[src/rtl/fpga_cnn_pkg.sv]
// rtl/fpga_cnn_pkg.sv - shared float32 field positions, types and stack FSM states
package fpga_cnn_pkg;

   localparam int FP32_SIGN_BIT = 31;
   localparam int FP32_EXP_MSB  = 30;
   localparam int FP32_EXP_LSB  = 23;
   localparam logic [7:0] FP32_EXP_ALL_ONES = 8'hFF;

   typedef logic [31:0] fp32_t;

   typedef enum logic {
      ST_IDLE     = 1'b0,
      ST_READ_OUT = 1'b1
   } stack_state_t;

endpackage

[src/rtl/relu_sign_mask.sv]
// rtl/relu_sign_mask.sv - combinational strictly-positive, finite test per float32 element
module relu_sign_mask
   import fpga_cnn_pkg::*;
#(
   parameter int WIDTH = 8
) (
   input  fp32_t            i_vec [WIDTH],
   output logic [WIDTH-1:0] o_mask
);

   // Zero, negatives, Inf and NaN all map to 0; denormals count as positive.
   always_comb begin
      o_mask = '0;
      for (int j = 0; j < WIDTH; j++) begin
         o_mask[j] = !i_vec[j][FP32_SIGN_BIT]
                   && (i_vec[j][FP32_EXP_MSB:FP32_EXP_LSB] != FP32_EXP_ALL_ONES)
                   && (i_vec[j][FP32_EXP_MSB:0] != '0);
      end
   end

endmodule

[src/rtl/relu_mask_stack.sv]
// rtl/relu_mask_stack.sv - LIFO of per-element ReLU masks replayed in reverse for backprop
module relu_mask_stack
   import fpga_cnn_pkg::*;
#(
   parameter int WIDTH = 8,
   parameter int DEPTH = 64
) (
   input  logic                       clk,
   input  logic                       reset,
   input  logic                       fwd_push,
   input  fp32_t                      fwd_vec [WIDTH],
   input  logic                       bwd_pop,
   output logic [WIDTH-1:0]           mask_out,
   output logic                       mask_valid,
   output logic [$clog2(DEPTH):0]     count,
   output logic                       full,
   output logic                       empty,
   output logic                       overflow,
   output logic                       underflow
);

   localparam int AW = $clog2(DEPTH);
   localparam int CW = AW + 1;

   logic [WIDTH-1:0] r_mem [DEPTH];
   logic [CW-1:0]    r_count;
   logic             r_full;
   logic             r_empty;
   logic             r_overflow;
   logic             r_underflow;
   logic [WIDTH-1:0] r_mask_out;
   stack_state_t     r_state;

   logic [WIDTH-1:0] w_mask;
   logic             w_pop_ok;
   logic             w_push_ok;
   logic [AW-1:0]    w_top_idx;
   logic [AW-1:0]    w_wr_idx;
   logic [CW-1:0]    w_count_nxt;
   stack_state_t     w_state_nxt;

   relu_sign_mask #(.WIDTH(WIDTH)) u_sign_mask (
      .i_vec  (fwd_vec),
      .o_mask (w_mask)
   );

   // A pop frees the top slot, so a push is still accepted when full.
   assign w_pop_ok  = bwd_pop && !r_empty;
   assign w_push_ok = fwd_push && (!r_full || bwd_pop);
   assign w_top_idx = r_count[AW-1:0] - AW'(1);
   assign w_wr_idx  = w_pop_ok ? w_top_idx : r_count[AW-1:0];

   always_comb begin
      w_count_nxt = r_count;
      if (w_push_ok && !w_pop_ok) begin
         w_count_nxt = r_count + CW'(1);
      end else if (w_pop_ok && !w_push_ok) begin
         w_count_nxt = r_count - CW'(1);
      end
   end

   always_comb begin
      w_state_nxt = ST_IDLE;
      if (w_pop_ok) begin
         w_state_nxt = ST_READ_OUT;
      end
   end

   always_ff @(posedge clk) begin
      if (w_push_ok) begin
         r_mem[w_wr_idx] <= w_mask;
      end
   end

   always_ff @(posedge clk) begin
      if (reset) begin
         r_state     <= ST_IDLE;
         r_count     <= '0;
         r_full      <= 1'b0;
         r_empty     <= 1'b1;
         r_overflow  <= 1'b0;
         r_underflow <= 1'b0;
         r_mask_out  <= '0;
      end else begin
         r_state <= w_state_nxt;
         r_count <= w_count_nxt;
         r_full  <= (w_count_nxt == CW'(DEPTH));
         r_empty <= (w_count_nxt == '0);
         if (fwd_push && r_full && !bwd_pop) begin
            r_overflow <= 1'b1;
         end
         if (bwd_pop && r_empty && !fwd_push) begin
            r_underflow <= 1'b1;
         end
         if (w_pop_ok) begin
            r_mask_out <= r_mem[w_top_idx];
         end
      end
   end

   assign mask_out   = r_mask_out;
   assign mask_valid = (r_state == ST_READ_OUT);
   assign count      = r_count;
   assign full       = r_full;
   assign empty      = r_empty;
   assign overflow   = r_overflow;
   assign underflow  = r_underflow;

endmodule

[config.mk]
export PLATFORM = ihp-sg13g2
export DESIGN_NAME = relu_mask_stack
export DESIGN_NICKNAME = d
export VERILOG_FILES = /design/src/rtl/fpga_cnn_pkg.sv /design/src/rtl/relu_sign_mask.sv /design/src/rtl/relu_mask_stack.sv
export SDC_FILE = /design/constraint.sdc
export NUM_CORES = 1
export LEC_CHECK = 0
export BUFFER_PORTS_ARGS = -buffer_cell sg13g2_buf_2
export CAP_MARGIN = 0
export CORE_UTILIZATION = 35
export DETAILED_ROUTE_END_ITERATION = 6
export GPL_ROUTABILITY_DRIVEN = 0
export GPL_TIMING_DRIVEN = 0
export PLACE_DENSITY = 0.54
export SETUP_SLACK_MARGIN = 0.5
export SLEW_MARGIN = 40
export SYNTH_ARGS = -nofsm -noshare
export SYNTH_HDL_FRONTEND = slang
export SYNTH_HIERARCHICAL = 1
export SYNTH_SLANG_ARGS = --single-unit
export TNS_END_PERCENT = 100
[constraint.sdc]
create_clock -name clk -period 3.7 [get_ports clk]
set_input_delay 0.555 -clock clk [delete_from_list [all_inputs] [get_ports clk]]
set_output_delay 0.555 -clock clk [all_outputs]
set_load 0.01 [all_outputs]
==> impl_metrics.csv <==
group,metric,value,unit
worst_setup_path,cpMostUsedCell,"buf_2",
power_and_ir_drop,p_per_area,327,mW/mm^2
final_layout,syn2layout_area_growth,24.2,%
synthesis,ys_ff_latch,532,
timing,whs,0.285,ns
power_and_ir_drop,power.leakage,5240,nW
worst_setup_path,critical_path_class,"register to register",
timing,tightest_slew,0.667,ns
synthesis,synth_cell_types,37,
status,status,"finished, violations left",
worst_setup_path,rr_startpoint,"count[1]",
synthesis,synth-compound-area-share,7.13,%
timing,slew_headroom,73.4,%
drt,remaining_drc_errors,0,
synthesis,synth_area_leaders,"dfrbpq_1 53%, mux2_1 20%, mux4_1 3.7%",
global_route,antenna_found_initial,1,
die,core-area,0.139,mm^2
final_layout,layout_common_cells,"546 x mux2_1, 532 x dfrbpq_1, 532 x tiehi, 369 x buf_2, 215 x buf_1",
synthesis,netlist_instances,2224,
drt,metal4_length,12500,um
worst_setup_path,crit_start,"count[1]",
worst_setup_path,worst_setup_path_start_kind,"register",
synthesis,synth_flop_cell,"dfrbpq_1",
synthesis,netlist_area,0.0491,mm^2
cts,cts_tree,"done",
power_and_ir_drop,switching_share,24.8,%
drt,vias_per_cell,6.57,
power_and_ir_drop,intPower,15.0,mW
worst_setup_path,regToRegEndpoint,"mask_out[2]",
final_layout,antenna_cells,0,
cts,cts.path.max_buffers,3,
drt,wl_metal2,74300,um
drt,drt-total-wl,167000,um
timing,min_period_over_period,83.6,%
synthesis,yosys_warnings,4,
timing,slew_viol_final,0,
worst_setup_path,max_stage_delay,0.35,ns
synthesis,seq_area_frac_synth,53.1,%
die,die_w,409,um
global_route,grt_pass1_wl,222000,um
worst_setup_path,cp-endpoint,"mask_out[2]",
global_route,grt_util_all_layers,12.7,%
status,violations,"max-fanout violations",
die,die-height,409,um
drt,drt_iter0_markers,2022,
power_and_ir_drop,p_switching,4.96,mW
timing,max_freq,323,MHz
die,nWellTaps,0,
timing,setup_violations,0,
drt,final_antenna_net_count,0,
synthesis,muxShareOfSynthArea,23.9,%
timing,drv_fanout,1,
die,start_util,35.4,%
cts,cts_inserted_buffers,84,
synthesis,yosysTopAreaCell,"dfrbpq_1",
die,die_area,0.168,mm^2
synthesis,yosysTopAreaCellShare,53.1,%
synthesis,synthSimpleGateAreaFrac,9.57,%
worst_setup_path,critical_path_depth,15,
cts,cts_max_level,4,
die,num_rows,98,
worst_setup_path,crit_chain,"buf_4, buf_8, buf_1, buf_8, buf_2, buf_2, buf_2, buf_4, buf_2, nand2_1, nand3_1, a21oi_1, nor4_1, nor3_1, nor4_1",
global_route,grt_pass1_vias,22078,
placed_design,port_buffers,276,
cts,clock_latency,0.35,ns
min_path,hold_class,"register to register",
drt,drt-pass1-iter-count,5,
power_and_ir_drop,seqPwrFrac,49.0,%
final_layout,nets,3526,
worst_setup_path,cp-end-kind,"register",
worst_setup_path,crit_arrival,3.29,ns
placed_design,placed_area,0.0565,mm^2
worst_setup_path,crit_slowest_cell,"nor4_1",
worst_setup_path,rr_worst_depth,15,
synthesis,synthXorXnorAreaFrac,0.444,%
timing,rsz0062_at_grt,"false",
worst_setup_path,crit_required,3.90,ns
cts,clock_sinks,532,
cts,clkTransAtPathRegs,0.03,ns
placed_design,dp_hpwl,131000,um
worst_setup_path,path_buf_inv,9,
power_and_ir_drop,comb_power_share,22.3,%
job,cap_viol_max_count,0,
drt,avgRoutedWirePerCell,50.8,um
global_route,grt_max_degree,17,
worst_setup_path,rrSetupSlack,0.61,ns
final_layout,drive_above_1_share,18.5,%
global_route,grt_overflow,0,
synthesis,avgSynthCellArea,22.1,um^2
worst_setup_path,worstPathMaxFanout,8,
final_layout,fin_util,44.0,%
final_layout,final_common_cell,"mux2_1",
power_and_ir_drop,power_frac_clock,28.7,%
timing,hold_viol_final,0,
cts,cts-root-buf,"buf_16",
timing,finalSetupTns,0,ns
cts,cts_hold_buf,0,
timing,clock_skew,0.0118,ns
worst_setup_path,cp_top_family,"buffers and inverters",
drt,wl_metal3,77700,um
drt,vias,21535,
final_layout,final_cell_area,0.0610,mm^2
die,ioPinCount,280,
timing,timing.final.crit_period,3.09,ns
power_and_ir_drop,vdd_ir_drop_max,5580,uV
synthesis,synth_comb_area_leader,"multiplexers",
power_and_ir_drop,total_power,20.0,mW
==> area by class of cell <==
cell class | count | area (um^2)
Fill cell | 8004 | 77600
Sequential cell | 532 | 26100
Multi-Input combinational cell | 1400 | 20100
Clock buffer | 97 | 4400
Tie cell | 532 | 3860
Timing Repair Buffer | 425 | 3630
Buffer | 243 | 2580
Inverter | 48 | 263
Clock inverter | 1 | 10.9
==> state kept, by name (all words and copies together), names as in the netlist <==
name	flops
r_mem	512
count	7
mask_valid	1
empty	1
mask_out	8
overflow	1
full	1
underflow	1
==> power groups by stage <==
stage	Clock [mW]	Sequential (mW)	Combinational, mW
floorplan	0	9.67	2.46
global placement	0	9.79	4.01
detailed placement	0	9.85	4.32
CTS	5.72	9.78	4.35
global route	5.93	9.86	4.67
finish	5.73	9.79	4.44
==> worst min-delay path, stage by stage, from the launching register on <==
cell      delay (ns)
dfrbpq_1        0.18
a21oi_1         0.05
nor2_1          0.03
==> worst min-delay path by stage <==
stage                 start           end  slack, ns  cells after the start
3_3_place_gp      underflow     underflow       0.28                      2
5_1_grt           underflow     underflow       0.30                      2
2_1_floorplan  r_mem[23][0]  r_mem[23][0]       0.28                      2
3_5_place_dp      underflow     underflow       0.28                      2
6_report          underflow     underflow       0.29                      2
4_1_cts           underflow     underflow       0.29                      2
==> cells by family after synthesis <==
kind of cell / count (synthesis)
simple gates: 453
flops: 532
mux: 594
xor+xnor: 15
buf+inv: 291
other cells: 1
compound gates: 338
==> routing by layer <==
| layer | up-vias | part of all wire (%) | GRT usage (%) |
|---|---|---|---|
| Metal1 | 10049 | - | - |
| Metal2 | 10373 | 45 | 27.4 |
| Metal3 | 1008 | 47 | 21.9 |
| Metal4 | 105 | 7.5 | 1.69 |
| Metal5 | - | 1.2 | 0.326 |
==> synth_stat cells, types with 5 or more instances <==
cell type and instances:
dfrbpq_1 532, a21oi_1 111, nor4_2 44, buf_8 9, xnor2_1 10, buf_4 72
a221oi_1 39, mux4_1 48, buf_2 80, o21ai_1 98, nor2b_1 9, nor4_1 26
nand2_1 55, mux2_1 546, and4_1 32, nand3_1 32, xor2_1 5, buf_1 82
a22oi_1 58, nor2_1 98, nand2b_1 40, and2_1 58, inv_1 47, a21o_1 32
nand4_1 5, nor3_1 24, or2_1 11
==> timing repair <==
item,in CTS,in global routing
gates cloned,0,0
setup buffers,3,0
endpoints found under the setup margin,137,111
pin swaps,1,0
gates resized for setup,13,4
==> through the flow <==
stage,worst slack (ns),instances
6_report,0.608,3278
5_1_grt,0.504,3278
4_1_cts,0.502,3278
3_5_place_dp,-0.122,3177
3_3_place_gp,1.21,3031
2_1_floorplan,1.87,2755
Power figures use the tool's default switching activity.
